### src/rtl/unsign_addsub_accum_pkg.sv
// Shared definitions for the unsigned add/sub datapath: FSM state encoding and default widths
// used by the add/sub stage, its operand controller and this accumulator.
package unsign_addsub_accum_pkg;

  typedef enum logic [1:0] {
    IDLE  = 2'd0,
    ACCUM = 2'd1,
    DONE  = 2'd2
  } state_t;

  localparam int DEF_INPUT_BIT_WIDTH = 8;
  localparam int DEF_ACC_BIT_WIDTH   = 16;
  localparam int DEF_COUNT_BIT_WIDTH = 8;

endpackage

### src/rtl/unsign_addsub_accum_if.sv
// Sample stream, run control and result handshake of the add/sub accumulator.
// master = the driving controller/consumer side, slave = the accumulator.
interface unsign_addsub_accum_if
  import unsign_addsub_accum_pkg::*;
#(
  parameter int INPUT_BIT_WIDTH = DEF_INPUT_BIT_WIDTH,
  parameter int ACC_BIT_WIDTH   = DEF_ACC_BIT_WIDTH,
  parameter int COUNT_BIT_WIDTH = DEF_COUNT_BIT_WIDTH
) ();

  logic                       Start;
  logic [COUNT_BIT_WIDTH-1:0] Count;
  logic                       InValid;
  logic [INPUT_BIT_WIDTH-1:0] InSum;
  logic [INPUT_BIT_WIDTH-1:0] InDiff;
  logic                       InReady;
  logic                       OutValid;
  logic                       OutReady;
  logic [ACC_BIT_WIDTH-1:0]   SumAcc;
  logic [ACC_BIT_WIDTH-1:0]   DiffAcc;
  logic                       Overflow;
  logic                       Busy;

  modport master (
    output Start, Count, InValid, InSum, InDiff, OutReady,
    input  InReady, OutValid, SumAcc, DiffAcc, Overflow, Busy
  );

  modport slave (
    input  Start, Count, InValid, InSum, InDiff, OutReady,
    output InReady, OutValid, SumAcc, DiffAcc, Overflow, Busy
  );

endinterface

### src/rtl/unsign_acc_lane.sv
// One accumulator lane: zero-extends each enabled sample, adds with carry detect, sticky overflow.
// Saturates at all-ones instead of wrapping when UNSIGN_ADDSUB_ACCUM_SAT_EN is defined.
module unsign_acc_lane #(
  parameter int INPUT_BIT_WIDTH = 8,
  parameter int ACC_BIT_WIDTH   = 16
) (
  input  logic                       Clk,
  input  logic                       RstN,
  input  logic                       Clear,
  input  logic                       Enable,
  input  logic [INPUT_BIT_WIDTH-1:0] Sample,
  output logic [ACC_BIT_WIDTH-1:0]   Acc,
  output logic                       Ovf
);

  logic [ACC_BIT_WIDTH:0] sum_ext;

  assign sum_ext = {1'b0, Acc} + {{(ACC_BIT_WIDTH + 1 - INPUT_BIT_WIDTH){1'b0}}, Sample};

  always_ff @(posedge Clk) begin
    if (!RstN) begin
      Acc <= '0;
      Ovf <= 1'b0;
    end else if (Clear) begin
      Acc <= '0;
      Ovf <= 1'b0;
    end else if (Enable) begin
      if (sum_ext[ACC_BIT_WIDTH]) begin
        Ovf <= 1'b1;
      end
`ifdef UNSIGN_ADDSUB_ACCUM_SAT_EN
      // Once saturated the lane is pinned for the rest of the run.
      if (sum_ext[ACC_BIT_WIDTH] || Ovf) begin
        Acc <= '1;
      end else begin
        Acc <= sum_ext[ACC_BIT_WIDTH-1:0];
      end
`else
      Acc <= sum_ext[ACC_BIT_WIDTH-1:0];
`endif
    end
  end

endmodule

### src/rtl/unsign_addsub_accum.sv
// Accumulates Count sum/diff samples (1/cycle); OutValid one cycle after the last accept, held until OutReady.
// Optional lane saturation via UNSIGN_ADDSUB_ACCUM_SAT_EN; all outputs decode registered state only.
module unsign_addsub_accum
  import unsign_addsub_accum_pkg::*;
#(
  parameter int INPUT_BIT_WIDTH = DEF_INPUT_BIT_WIDTH,
  parameter int ACC_BIT_WIDTH   = DEF_ACC_BIT_WIDTH,
  parameter int COUNT_BIT_WIDTH = DEF_COUNT_BIT_WIDTH
) (
  input logic                   Clk,
  input logic                   RstN,
  unsign_addsub_accum_if.slave  bus
);

  state_t                     state_q;
  state_t                     state_d;
  logic [COUNT_BIT_WIDTH-1:0] remaining_q;
  logic                       start_run;
  logic                       accept;
  logic                       sum_ovf;
  logic                       diff_ovf;

  always_ff @(posedge Clk) begin
    if (!RstN) begin
      state_q <= IDLE;
    end else begin
      state_q <= state_d;
    end
  end

  always_comb begin
    state_d   = state_q;
    start_run = 1'b0;
    accept    = 1'b0;
    case (state_q)
      IDLE: begin
        if (bus.Start) begin
          start_run = 1'b1;
          state_d   = (bus.Count != '0) ? ACCUM : DONE;
        end
      end
      ACCUM: begin
        if (bus.InValid) begin
          accept = 1'b1;
          if (remaining_q == COUNT_BIT_WIDTH'(1)) begin
            state_d = DONE;
          end
        end
      end
      DONE: begin
        if (bus.OutReady) begin
          state_d = IDLE;
        end
      end
      default: state_d = IDLE;
    endcase
  end

  always_ff @(posedge Clk) begin
    if (!RstN) begin
      remaining_q <= '0;
    end else if (start_run) begin
      remaining_q <= bus.Count;
    end else if (accept) begin
      remaining_q <= remaining_q - COUNT_BIT_WIDTH'(1);
    end
  end

  unsign_acc_lane #(
    .INPUT_BIT_WIDTH (INPUT_BIT_WIDTH),
    .ACC_BIT_WIDTH   (ACC_BIT_WIDTH)
  ) u_sum_lane (
    .Clk    (Clk),
    .RstN   (RstN),
    .Clear  (start_run),
    .Enable (accept),
    .Sample (bus.InSum),
    .Acc    (bus.SumAcc),
    .Ovf    (sum_ovf)
  );

  unsign_acc_lane #(
    .INPUT_BIT_WIDTH (INPUT_BIT_WIDTH),
    .ACC_BIT_WIDTH   (ACC_BIT_WIDTH)
  ) u_diff_lane (
    .Clk    (Clk),
    .RstN   (RstN),
    .Clear  (start_run),
    .Enable (accept),
    .Sample (bus.InDiff),
    .Acc    (bus.DiffAcc),
    .Ovf    (diff_ovf)
  );

  assign bus.Overflow = sum_ovf | diff_ovf;
  assign bus.InReady  = (state_q == ACCUM);
  assign bus.OutValid = (state_q == DONE);
  assign bus.Busy     = (state_q != IDLE);

endmodule

### src/flat_wrapper.sv
// flat-port wrapper written by rule: the top's interface ports become plain ports
module unsign_addsub_accum_flat import unsign_addsub_accum_pkg::*;
#(
  parameter int INPUT_BIT_WIDTH = DEF_INPUT_BIT_WIDTH,
  parameter int ACC_BIT_WIDTH   = DEF_ACC_BIT_WIDTH,
  parameter int COUNT_BIT_WIDTH = DEF_COUNT_BIT_WIDTH
)
  (Clk, RstN, bus_Start, bus_Count, bus_InValid, bus_InSum, bus_InDiff, bus_OutReady, bus_InReady, bus_OutValid, bus_SumAcc, bus_DiffAcc, bus_Overflow, bus_Busy);
  unsign_addsub_accum_if #(.INPUT_BIT_WIDTH(INPUT_BIT_WIDTH), .ACC_BIT_WIDTH(ACC_BIT_WIDTH), .COUNT_BIT_WIDTH(COUNT_BIT_WIDTH)) bus_i ();
  input logic Clk;
  input logic RstN;
  input wire logic [$bits(bus_i.Start)-1:0] bus_Start;
  input wire logic [$bits(bus_i.Count)-1:0] bus_Count;
  input wire logic [$bits(bus_i.InValid)-1:0] bus_InValid;
  input wire logic [$bits(bus_i.InSum)-1:0] bus_InSum;
  input wire logic [$bits(bus_i.InDiff)-1:0] bus_InDiff;
  input wire logic [$bits(bus_i.OutReady)-1:0] bus_OutReady;
  output wire logic [$bits(bus_i.InReady)-1:0] bus_InReady;
  output wire logic [$bits(bus_i.OutValid)-1:0] bus_OutValid;
  output wire logic [$bits(bus_i.SumAcc)-1:0] bus_SumAcc;
  output wire logic [$bits(bus_i.DiffAcc)-1:0] bus_DiffAcc;
  output wire logic [$bits(bus_i.Overflow)-1:0] bus_Overflow;
  output wire logic [$bits(bus_i.Busy)-1:0] bus_Busy;
  assign bus_i.Start = bus_Start;
  assign bus_i.Count = bus_Count;
  assign bus_i.InValid = bus_InValid;
  assign bus_i.InSum = bus_InSum;
  assign bus_i.InDiff = bus_InDiff;
  assign bus_i.OutReady = bus_OutReady;
  assign bus_InReady = bus_i.InReady;
  assign bus_OutValid = bus_i.OutValid;
  assign bus_SumAcc = bus_i.SumAcc;
  assign bus_DiffAcc = bus_i.DiffAcc;
  assign bus_Overflow = bus_i.Overflow;
  assign bus_Busy = bus_i.Busy;
  unsign_addsub_accum #(.INPUT_BIT_WIDTH(INPUT_BIT_WIDTH), .ACC_BIT_WIDTH(ACC_BIT_WIDTH), .COUNT_BIT_WIDTH(COUNT_BIT_WIDTH)) u_core (.Clk(Clk), .RstN(RstN), .bus(bus_i));
endmodule
### config.mk
export PLATFORM = asap7
export DESIGN_NAME = unsign_addsub_accum_flat
export DESIGN_NICKNAME = d
export VERILOG_FILES = /design/src/rtl/unsign_addsub_accum_pkg.sv /design/src/rtl/unsign_addsub_accum_if.sv /design/src/rtl/unsign_acc_lane.sv /design/src/rtl/unsign_addsub_accum.sv /design/src/flat_wrapper.sv
export SDC_FILE = /design/constraint.sdc
export NUM_CORES = 1
export LEC_CHECK = 0
export ABC_CLOCK_PERIOD_IN_PS = 510
export BUFFER_PORTS_ARGS = -buffer_cell BUFx2_ASAP7_75t_R
export CAP_MARGIN = 20
export CORE_ASPECT_RATIO = 0.5
export CORE_MARGIN = 1.2
export CORE_UTILIZATION = 45
export CORNER = BC
export CTS_BUF_LIST = BUFx8_ASAP7_75t_R
export CTS_CLUSTER_SIZE = 28
export DETAILED_ROUTE_END_ITERATION = 10
export PLACE_DENSITY = 0.76
export SLEW_MARGIN = 30
export SYNTH_ARGS = -nofsm -noshare
export SYNTH_HDL_FRONTEND = slang
export SYNTH_SLANG_ARGS = --single-unit
### constraint.sdc
# times in ps, capacitances in fF
create_clock -name Clk -period 510 [get_ports Clk]
set_input_delay 153 -clock Clk [delete_from_list [all_inputs] [get_ports Clk]]
set_output_delay 153 -clock Clk [all_outputs]
set_load 1 [all_outputs]
==> flow_summary.ini, run 1 <==
[status]
result_of_the_run = completed

[critical_path]
worstSetupEndpointType = register
critPathArrivalTime_ps = 348
criticalPathCategory = input port to register
depth_of_the_most_critical_reg_to_reg_path = 7
maximum_fanout_count_along_the_critical_path = 6
cp.required_ps = 540
worstSetupStartpointType = input port

[cts]
cts_hold_buffers = 0
tritoncts_clock_tree = built
post_cts_resized = 0
h-tree-depth = 2
max-clock-path-buffers = 2
numClockSinks = 44
clock-root-buffer = BUFx8_ASAP7_75t_R
cts_setup_buffers = 0
clk_pin_slew_worst_paths_ps = 13
clkLatencyLatePin_ps = 37
cts_inserted_buffers = 5

[worst_hold_path]
worstHoldPathType = register to register
worst_hold_path_cell_count = 1

[placement]
postPlaceCellArea_sq_um = 48.2
place.gp.congestion = 0.532
placement.io_buffers = 64
place.detailed.hpwl_microns = 601
number_of_cells_after_detailed_placement = 463

[route]
route.antenna.remaining_nets = 0
drt_drc_violations_left = 0
avgViaCountPerCell = 6.94
detail_route.wirelength_microns = 780
wire_per_inst_microns = 1.66
detailroute.via_count = 3270
first_iter_violations = 115
first_pass_detailed_route_iteration_total = 2

[synth]
synth.lib_cells_used.distinct = 35
yosys_warnings = 1
synth.top_cells.by_area = DFFHQNx1_ASAP7_75t_R, XNOR2x2_ASAP7_75t_R, OAI21x1_ASAP7_75t_R, AND3x1_ASAP7_75t_R, OR3x1_ASAP7_75t_R
netlist_area_sq_um = 43.3
syn_inst = 364
netlist_top_cells_count = INVx1_ASAP7_75t_R, DFFHQNx1_ASAP7_75t_R, AND3x1_ASAP7_75t_R, OR3x1_ASAP7_75t_R
syn_nets = 395
synth_flop_cell = DFFHQNx1_ASAP7_75t_R
synth_most_common_cell = INVx1_ASAP7_75t_R
yosys_register_bits = 44
synth.yosys.seq_area_share = 0.296
post_synth.cell_area_avg_sq_um = 0.119
ys_async_sr_fraction = 0
yosys.area.top_type = DFFHQNx1_ASAP7_75t_R
synth_top_area_share = 0.296

[die]
die_area_sq_um = 152
start_util = 0.465
row_count = 25
ios = 65
fp.dieW_microns = 16.3
coreArea_sq_um = 93.3
die_h_microns = 9.34

[sta]
finClkSkew_ps = 1.67
layout_min_cycle_time_ps = 318
report.final.slew_viol_count = 0
hold_violations = 0
finalHoldWorstSlack_ps = 36.0
grt_setup_unrepaired = no
timing.max_slew.rel_slack = 0.606
max_slew.worst_pin.slew_ps = 126
fin_tns_setup_ps = 0
setup_viol = 0
fmax_mhz = 3150
period_share = 0.623

[global_route]
grt_overflow = 0
grt_pass1_wl_mm = 1.29
first_global_vias = 3019
grtUsageTotal = 0.0642
grt_start_max_net_pins = 31

[final_layout]
utilization = 0.528
antenna_cells_inserted = 0
multi_input_comb_area_sq_um = 26.6
seqCellArea_sq_um = 12.8
flow.area_growth_from_synthesis_pct = 13.7
fin_area_sq_um = 49.3
fill_cell_instance_count_of_the_final_layout = 538
finish.net_count = 451
final-instance-count-excl-fill = 471
drive_above_1_share = 0.401

[power]
power.static_leakage_nw = 33.1
p_per_area_nw_per_um2 = 6320
irDropWorstVdd_uv = 1670

[job]
timing.max_cap.violations = 0
## state kept, by name (all words and copies together) (netlist names)
register,flops
u_core.remaining_q,8
u_core.state_q,2
u_core.u_diff_lane.Acc,16
u_core.u_diff_lane.Ovf,1
u_core.u_sum_lane.Acc,16
u_core.u_sum_lane.Ovf,1
## per-stage QoR
stage / setup slack (ps) / total power [W]
after CTS: 194 / 0.000313
after floorplan: 172 / 0.000211
after detailed placement: 149 / 0.000223
after global routing: 187 / 0.000321
after global placement: 150 / 0.000223
final: 192 / 0.000312
## area by class of cell
cell class / count / area share
Inverter: 57 / 0.0512
Timing Repair Buffer: 65 / 0.0976
Sequential cell: 44 / 0.260
Clock buffer: 5 / 0.0177
Tap cell: 50 / 0.0296
Clock inverter: 3 / 0.00355
Multi-Input combinational cell: 247 / 0.540
## metal layers
| layer | wire [microns] | part of all wire | GRT usage | vias up |
|---|---|---|---|---|
| M1 | - | - | - | 1340 |
| M2 | 338 | 0.43 | 0.151 | 1719 |
| M3 | 340 | 0.44 | 0.113 | 163 |
| M4 | 61 | 0.078 | 0.0222 | 48 |
| M5 | 38 | 0.049 | 0.0274 | 0 |
| M6 | 0 | 0 | 0 | 0 |
| M7 | 0 | 0 | 0 | - |
## placed cells by master, fill, tap and decap left out
master,netlist,layout
DFFHQNx1_ASAP7_75t_R,44,44
XNOR2x1_ASAP7_75t_R,2,2
INVx3_ASAP7_75t_R,0,1
AOI211x1_ASAP7_75t_R,1,1
OAI21x1_ASAP7_75t_R,22,22
XNOR2x2_ASAP7_75t_R,17,17
OR3x4_ASAP7_75t_R,1,1
FAx1_ASAP7_75t_R,2,2
BUFx2_ASAP7_75t_R,12,64
OA21x2_ASAP7_75t_R,18,18
OA222x2_ASAP7_75t_R,2,2
NOR2x1_ASAP7_75t_R,12,12
XOR2x2_ASAP7_75t_R,3,3
INVx2_ASAP7_75t_R,2,3
INVx1_ASAP7_75t_R,55,56
AOI21x1_ASAP7_75t_R,3,3
NOR3x1_ASAP7_75t_R,1,1
BUFx6f_ASAP7_75t_R,2,1
OR2x2_ASAP7_75t_R,6,6
OR4x1_ASAP7_75t_R,6,6
AO22x1_ASAP7_75t_R,3,3
OA211x2_ASAP7_75t_R,12,12
OR5x1_ASAP7_75t_R,2,2
MAJx2_ASAP7_75t_R,10,10
AND3x1_ASAP7_75t_R,28,28
NAND2x1_ASAP7_75t_R,18,18
OR3x1_ASAP7_75t_R,28,28
OA221x2_ASAP7_75t_R,2,2
AO211x2_ASAP7_75t_R,1,1
AND2x2_ASAP7_75t_R,22,22
AO32x1_ASAP7_75t_R,5,5
AO222x2_ASAP7_75t_R,1,1
AND4x1_ASAP7_75t_R,3,3
AO21x1_ASAP7_75t_R,16,16
BUFx8_ASAP7_75t_R,0,5
## cell families after synthesis
group                      Yosys count  synth area share
DFF                                 44             0.296
adders and majority gates           12            0.0397
xor gates and xnor gates            22            0.0821
buffers and inverters               73            0.0898
AOI/OAI and AO/OA                   86             0.229
and+or+nand+nor                    127             0.263
## worst paths after layout
kind                                                          from                                      to  slack, ps
worst max-delay path                                 bus_InDiff[0]  u_core.u_diff_lane.Acc[8]$_SDFFE_PP0P_        192
worst min-delay path            u_core.u_sum_lane.Ovf$_SDFFE_PP0P_      u_core.u_sum_lane.Ovf$_SDFFE_PP0P_         36
worst max register to register      u_core.state_q[0]$_SDFFE_PN0P_  u_core.u_diff_lane.Acc[8]$_SDFFE_PP0P_        244
worst min register to register  u_core.u_sum_lane.Ovf$_SDFFE_PP0P_      u_core.u_sum_lane.Ovf$_SDFFE_PP0P_         36
## power breakdown
group / switching [W] / internal, W / total, W
Clock: 0.0000458 / 0.0000466 / 0.0000924
Sequential: 0.00000719 / 0.000138 / 0.000145
Combinational: 0.0000367 / 0.0000371 / 0.0000739
Total: 0.0000897 / 0.000222 / 0.000312
## critical path, cell delays in order
cell	delay [ps]
BUFx2_ASAP7_75t_R	13
AND2x2_ASAP7_75t_R	16
FAx1_ASAP7_75t_R	21
INVx1_ASAP7_75t_R	11
MAJx2_ASAP7_75t_R	21
MAJx2_ASAP7_75t_R	22
OA211x2_ASAP7_75t_R	28
NOR2x1_ASAP7_75t_R	21
XNOR2x2_ASAP7_75t_R	27
AND2x2_ASAP7_75t_R	14
(Power assumes the default switching activity.)
==> run 2: changes to the inputs <==
--- a/config.mk
+++ b/config.mk
@@ -5,7 +5,7 @@
 export SDC_FILE = /design/constraint.sdc
 export NUM_CORES = 1
 export LEC_CHECK = 0
-export ABC_CLOCK_PERIOD_IN_PS = 510
+export ABC_CLOCK_PERIOD_IN_PS = 260
 export BUFFER_PORTS_ARGS = -buffer_cell BUFx2_ASAP7_75t_R
 export CAP_MARGIN = 20
 export CORE_ASPECT_RATIO = 0.5
@@ -15,7 +15,7 @@
 export CTS_BUF_LIST = BUFx8_ASAP7_75t_R
 export CTS_CLUSTER_SIZE = 28
 export DETAILED_ROUTE_END_ITERATION = 10
-export PLACE_DENSITY = 0.76
+export PLACE_DENSITY = 0.79
 export SLEW_MARGIN = 30
 export SYNTH_ARGS = -nofsm -noshare
 export SYNTH_HDL_FRONTEND = slang
==> constraint.sdc (replaced) <==
# times in ps, capacitances in fF
create_clock -name Clk -period 260 [get_ports Clk]
set_input_delay 78 -clock Clk [delete_from_list [all_inputs] [get_ports Clk]]
set_output_delay 78 -clock Clk [all_outputs]
set_load 1 [all_outputs]
==> flow_summary.ini, run 2 (synthesis gave the netlist of run 1 again) <==
[sta]
timing.max_slew.rel_slack = 0.741
hold_violations = 0
layout_min_cycle_time_ps = 241
max_slew.worst_pin.slew_ps = 82.9
finClkSkew_ps = 1.74
report.final.slew_viol_count = 0
period_share = 0.927
finalHoldWorstSlack_ps = 35.6
post-route-worst-setup-slack_ps = 19.1
grt_setup_unrepaired = no
fmax_mhz = 4150
setup_viol = 0

[route]
detailroute.via_count = 3336
m3RoutedLength_microns = 368
wire_per_inst_microns = 1.70
wl_m2_microns = 349
route.antenna.remaining_nets = 0
avgViaCountPerCell = 6.88
first_pass_detailed_route_iteration_total = 4
highest_layer_used_for_signal_routing = M5
first_iter_violations = 73
m4_wirelength_microns = 64
detail_route.wirelength_microns = 825
drt_drc_violations_left = 0

[placement]
post-place-ws_ps = -21.0
place.detailed.hpwl_microns = 653
placement.io_buffers = 64
place.gp.congestion = 0.564

[cts]
numClockSinks = 44
cts_setup_buffers = 0
post_cts_resized = 0
max-clock-path-buffers = 2
clock-root-buffer = BUFx8_ASAP7_75t_R
clkLatencyLatePin_ps = 37
h-tree-depth = 2
tritoncts_clock_tree = built
cts_hold_buffers = 0
clk_pin_slew_worst_paths_ps = 13
cts_inserted_buffers = 5

[global_route]
grtUsageTotal = 0.0672
grt_start_max_net_pins = 31
grt_pass1_wl_mm = 1.36
first_global_vias = 3112
grt_overflow = 0

[status]
result_of_the_run = completed

[power]
switching_share = 0.289
p_per_area_nw_per_um2 = 12200
power.static_leakage_nw = 34.8
pwr-share-seq = 0.461
irDropWorstVdd_uv = 3780
cellInternalPower_w = 0.000440
power.clock.fraction = 0.294
total_switching_power_w = 0.000179
p_comb_frac = 0.245

[critical_path]
cp.required_ps = 295
maximum_fanout_count_along_the_critical_path = 6
worstSetupStartpointType = register
max_stage_delay_ps = 42
criticalPathCategory = register to register
worstSetupEndpointType = register
timing.critical_path.slowest_stage_cell = DFFHQNx1_ASAP7_75t_R
critPathArrivalTime_ps = 276
critical_path_s_top_delay_family = simple AND/OR/NAND/NOR gates
worstPathCellList = INVx1 -> AND2x2 -> FAx1 -> MAJx2 -> OR3x4 -> AOI211x1 -> NOR2x1 -> OR5x1 -> AND3x1
bufs_and_invs_on_worst_path = 1

[final_layout]
drive_above_1_share = 0.423
antenna_cells_inserted = 0
layout_top_registers = u_core.u_diff_lane.Acc: 16 flops, u_core.u_sum_lane.Acc: 16 flops, u_core.remaining_q: 8 flops
final_common_cell = BUFx2_ASAP7_75t_R
leading_cell_types_in_the_layout_fill_and_taps_excluded = BUFx2_ASAP7_75t_R, INVx1_ASAP7_75t_R, DFFHQNx1_ASAP7_75t_R
flow.area_growth_from_synthesis_pct = 16.8
fill_cell_instance_count_of_the_final_layout = 534
finish.net_count = 465

[die]
start_util = 0.465
fp.dieW_microns = 16.3
die_h_microns = 9.34
coreArea_sq_um = 93.3
row_count = 25
die_area_sq_um = 152
ios = 65

[worst_hold_path]
worstHoldPathType = register to register

[job]
timing.max_cap.violations = 0
## run 2: cell types whose count changed in the layout (fill, tap and decap cells not counted)
| cell | change |
|---|---|
| NOR2x2_ASAP7_75t_R | +1 |
| BUFx3_ASAP7_75t_R | +13 |
| NOR2x1_ASAP7_75t_R | -1 |
| BUFx6f_ASAP7_75t_R | +1 |
## run 2: final timing paths
path,startpoint,endpoint,slack (ps),cells after the start
setup / recovery,u_core.u_sum_lane.Acc[0]$_SDFFE_PP0P_,u_core.u_sum_lane.Acc[13]$_SDFFE_PP0P_,19,9
hold / removal,u_core.u_sum_lane.Ovf$_SDFFE_PP0P_,u_core.u_sum_lane.Ovf$_SDFFE_PP0P_,36,1
hold reg to reg,u_core.u_sum_lane.Ovf$_SDFFE_PP0P_,u_core.u_sum_lane.Ovf$_SDFFE_PP0P_,36,1
setup reg to reg,u_core.u_sum_lane.Acc[0]$_SDFFE_PP0P_,u_core.u_sum_lane.Acc[13]$_SDFFE_PP0P_,19,9
## run 2: layer usage
metal / global-route usage / up-vias
M1: - / 1370
M2: 0.151 / 1750
M3: 0.127 / 169
M4: 0.0240 / 47
M5: 0.0246 / 0
M6: 0 / 0
M7: 0 / -
## run 2: final cells by class
cell class              count  area [sq um]  area share
clock buffers               5         0.875      0.0173
clock inverters             3         0.175     0.00346
inverters                  57          2.52      0.0498
multi-input cells         247          26.7       0.527
flip-flops and latches     44          12.8       0.253
well taps                  50          1.46      0.0288
repair buffers             79          6.09       0.120
## run 2: per-stage QoR
stage	util	area [sq um]	TNS, ps	power (W)	instances
finish	0.543	50.6	0	0.000619	485
global route	0.543	50.6	0	0.000637	485
CTS	0.543	50.6	0	0.000621	485
detailed placement	0.531	49.6	-239	0.000445	477
global placement	0.531	49.6	-205	0.000444	477
floorplan	-	43.4	-3.40	0.000414	364
## run 2: power by group through the flow
stage	Clock, W	Combinational, W	Sequential [W]
floorplan	0	0.000125	0.000288
CTS	0.000184	0.000152	0.000285
detailed placement	0	0.000152	0.000293
global placement	0	0.000151	0.000293
global route	0.000192	0.000159	0.000286
finish	0.000182	0.000152	0.000285
==> run 3: changes to the inputs <==
--- a/config.mk
+++ b/config.mk
@@ -15,7 +15,7 @@
 export CTS_BUF_LIST = BUFx8_ASAP7_75t_R
 export CTS_CLUSTER_SIZE = 28
 export DETAILED_ROUTE_END_ITERATION = 10
-export PLACE_DENSITY = 0.79
+export PLACE_DENSITY_LB_ADDON = 0.08
 export SLEW_MARGIN = 30
 export SYNTH_ARGS = -nofsm -noshare
 export SYNTH_HDL_FRONTEND = slang
==> flow_summary.ini, run 3 (synthesis gave the netlist of run 1 again) <==
[die]
fp.dieW_microns = 16.3
coreArea_sq_um = 93.3
ios = 65
die_area_sq_um = 152
die_h_microns = 9.34
start_util = 0.465
row_count = 25

[power]
irDropWorstVdd_uv = 3890
power.static_leakage_nw = 34.7
p_per_area_nw_per_um2 = 12800

[critical_path]
criticalPathCategory = register to register
worstSetupStartpointType = register
critPathArrivalTime_ps = 279
cp.required_ps = 296
depth_of_the_most_critical_reg_to_reg_path = 9
worstSetupEndpointType = register
maximum_fanout_count_along_the_critical_path = 6

[worst_hold_path]
worstHoldPathType = register to register
worst_hold_path_cell_count = 1

[final_layout]
final_common_cell = BUFx2_ASAP7_75t_R
finish.net_count = 464
fill_cell_instance_count_of_the_final_layout = 530
seqCellArea_sq_um = 12.8
layout_top_registers = u_core.u_diff_lane.Acc: 16 flops, u_core.u_sum_lane.Acc: 16 flops, u_core.remaining_q: 8 flops
flow.area_growth_from_synthesis_pct = 17.1
antenna_cells_inserted = 0
leading_cell_types_in_the_layout_fill_and_taps_excluded = BUFx2_ASAP7_75t_R, INVx1_ASAP7_75t_R, DFFHQNx1_ASAP7_75t_R
multi_input_comb_area_sq_um = 26.7
drive_above_1_share = 0.424
utilization = 0.544

[placement]
place.gp.congestion = 0.573
place.detailed.hpwl_microns = 683
placement.io_buffers = 64

[global_route]
grt_start_max_net_pins = 26
first_global_vias = 3236
grt_overflow = 0
grtUsageTotal = 0.0707
grt_pass1_wl_mm = 1.43

[route]
drt_drc_violations_left = 0
avgViaCountPerCell = 6.96
detailroute.via_count = 3369
route.antenna.remaining_nets = 0
first_iter_violations = 58
first_pass_detailed_route_iteration_total = 4
detail_route.wirelength_microns = 871
wire_per_inst_microns = 1.80

[cts]
tritoncts_clock_tree = built
cts_setup_buffers = 0
h-tree-depth = 2
clk_pin_slew_worst_paths_ps = 16
cts_hold_buffers = 0
max-clock-path-buffers = 2
clock-root-buffer = BUFx8_ASAP7_75t_R
clkLatencyLatePin_ps = 38
numClockSinks = 44
cts_inserted_buffers = 5
post_cts_resized = 0

[sta]
hold_violations = 0
max_slew.worst_pin.slew_ps = 79.4
report.final.slew_viol_count = 0
fmax_mhz = 4120
finClkSkew_ps = 2.41
setup_viol = 0
period_share = 0.933
finalHoldWorstSlack_ps = 35.6
timing.max_slew.rel_slack = 0.752
fin_tns_setup_ps = 0
layout_min_cycle_time_ps = 243
grt_setup_unrepaired = no

[job]
timing.max_cap.violations = 0

[status]
result_of_the_run = completed
## run 3: worst paths after layout
path | start | to | slack, ps
hold / removal | u_core.u_sum_lane.Ovf$_SDFFE_PP0P_ | u_core.u_sum_lane.Ovf$_SDFFE_PP0P_ | 36
setup reg to reg | u_core.u_sum_lane.Acc[0]$_SDFFE_PP0P_ | u_core.u_sum_lane.Acc[13]$_SDFFE_PP0P_ | 17
hold reg to reg | u_core.u_sum_lane.Ovf$_SDFFE_PP0P_ | u_core.u_sum_lane.Ovf$_SDFFE_PP0P_ | 36
setup / recovery | u_core.u_sum_lane.Acc[0]$_SDFFE_PP0P_ | u_core.u_sum_lane.Acc[13]$_SDFFE_PP0P_ | 17
## run 3: where the power goes
group	leakage [nW]	switching (W)	internal [W]	total [W]
logic	26.4	0.0000749	0.0000773	0.000152
registers	7.23	0.0000137	0.000271	0.000284
clock network	1.11	0.0000908	0.000124	0.000214
## run 3: per-layer routing
| layer | up-vias | routed length [microns] | track usage | part of all wire |
|---|---|---|---|---|
| M7 | - | 0 | 0 | 0 |
| M6 | 0 | 0 | 0 | 0 |
| M5 | 0 | 25 | 0.0169 | 0.029 |
| M4 | 36 | 66 | 0.0282 | 0.076 |
| M3 | 150 | 409 | 0.139 | 0.47 |
| M2 | 1816 | 369 | 0.158 | 0.42 |
| M1 | 1367 | - | - | - |
## run 3: through the flow
| stage | cells | instance area, sq um | total power, W | setup slack [ps] |
|---|---|---|---|---|
| after floorplan | 364 | 43.4 | 0.000414 | -3.30 |
| after global placement | 476 | 49.4 | 0.000443 | -19.8 |
| after detailed placement | 476 | 49.4 | 0.000445 | -21.7 |
| after CTS | 484 | 50.7 | 0.000655 | 18.2 |
| after global routing | 484 | 50.7 | 0.000670 | 10.7 |
| final | 484 | 50.7 | 0.000651 | 17.4 |
## run 3: cell type report
class / count / area share
Sequential cell: 44 / 0.253
Clock inverter: 1 / 0.00144
Clock buffer: 7 / 0.0241
Inverter: 57 / 0.0497
Timing Repair Buffer: 78 / 0.117
Tap cell: 50 / 0.0287
Multi-Input combinational cell: 247 / 0.526
## run 3: worst max-delay path, stage by stage (launching register included)
cell and delay [ps]:
DFFHQNx1_ASAP7_75t_R 41, INVx1_ASAP7_75t_R 14, AND2x2_ASAP7_75t_R 18, FAx1_ASAP7_75t_R 19
MAJx2_ASAP7_75t_R 26, OR3x4_ASAP7_75t_R 33, AOI211x1_ASAP7_75t_R 19, NOR2x1_ASAP7_75t_R 22
OR5x1_ASAP7_75t_R 35, AND3x1_ASAP7_75t_R 13
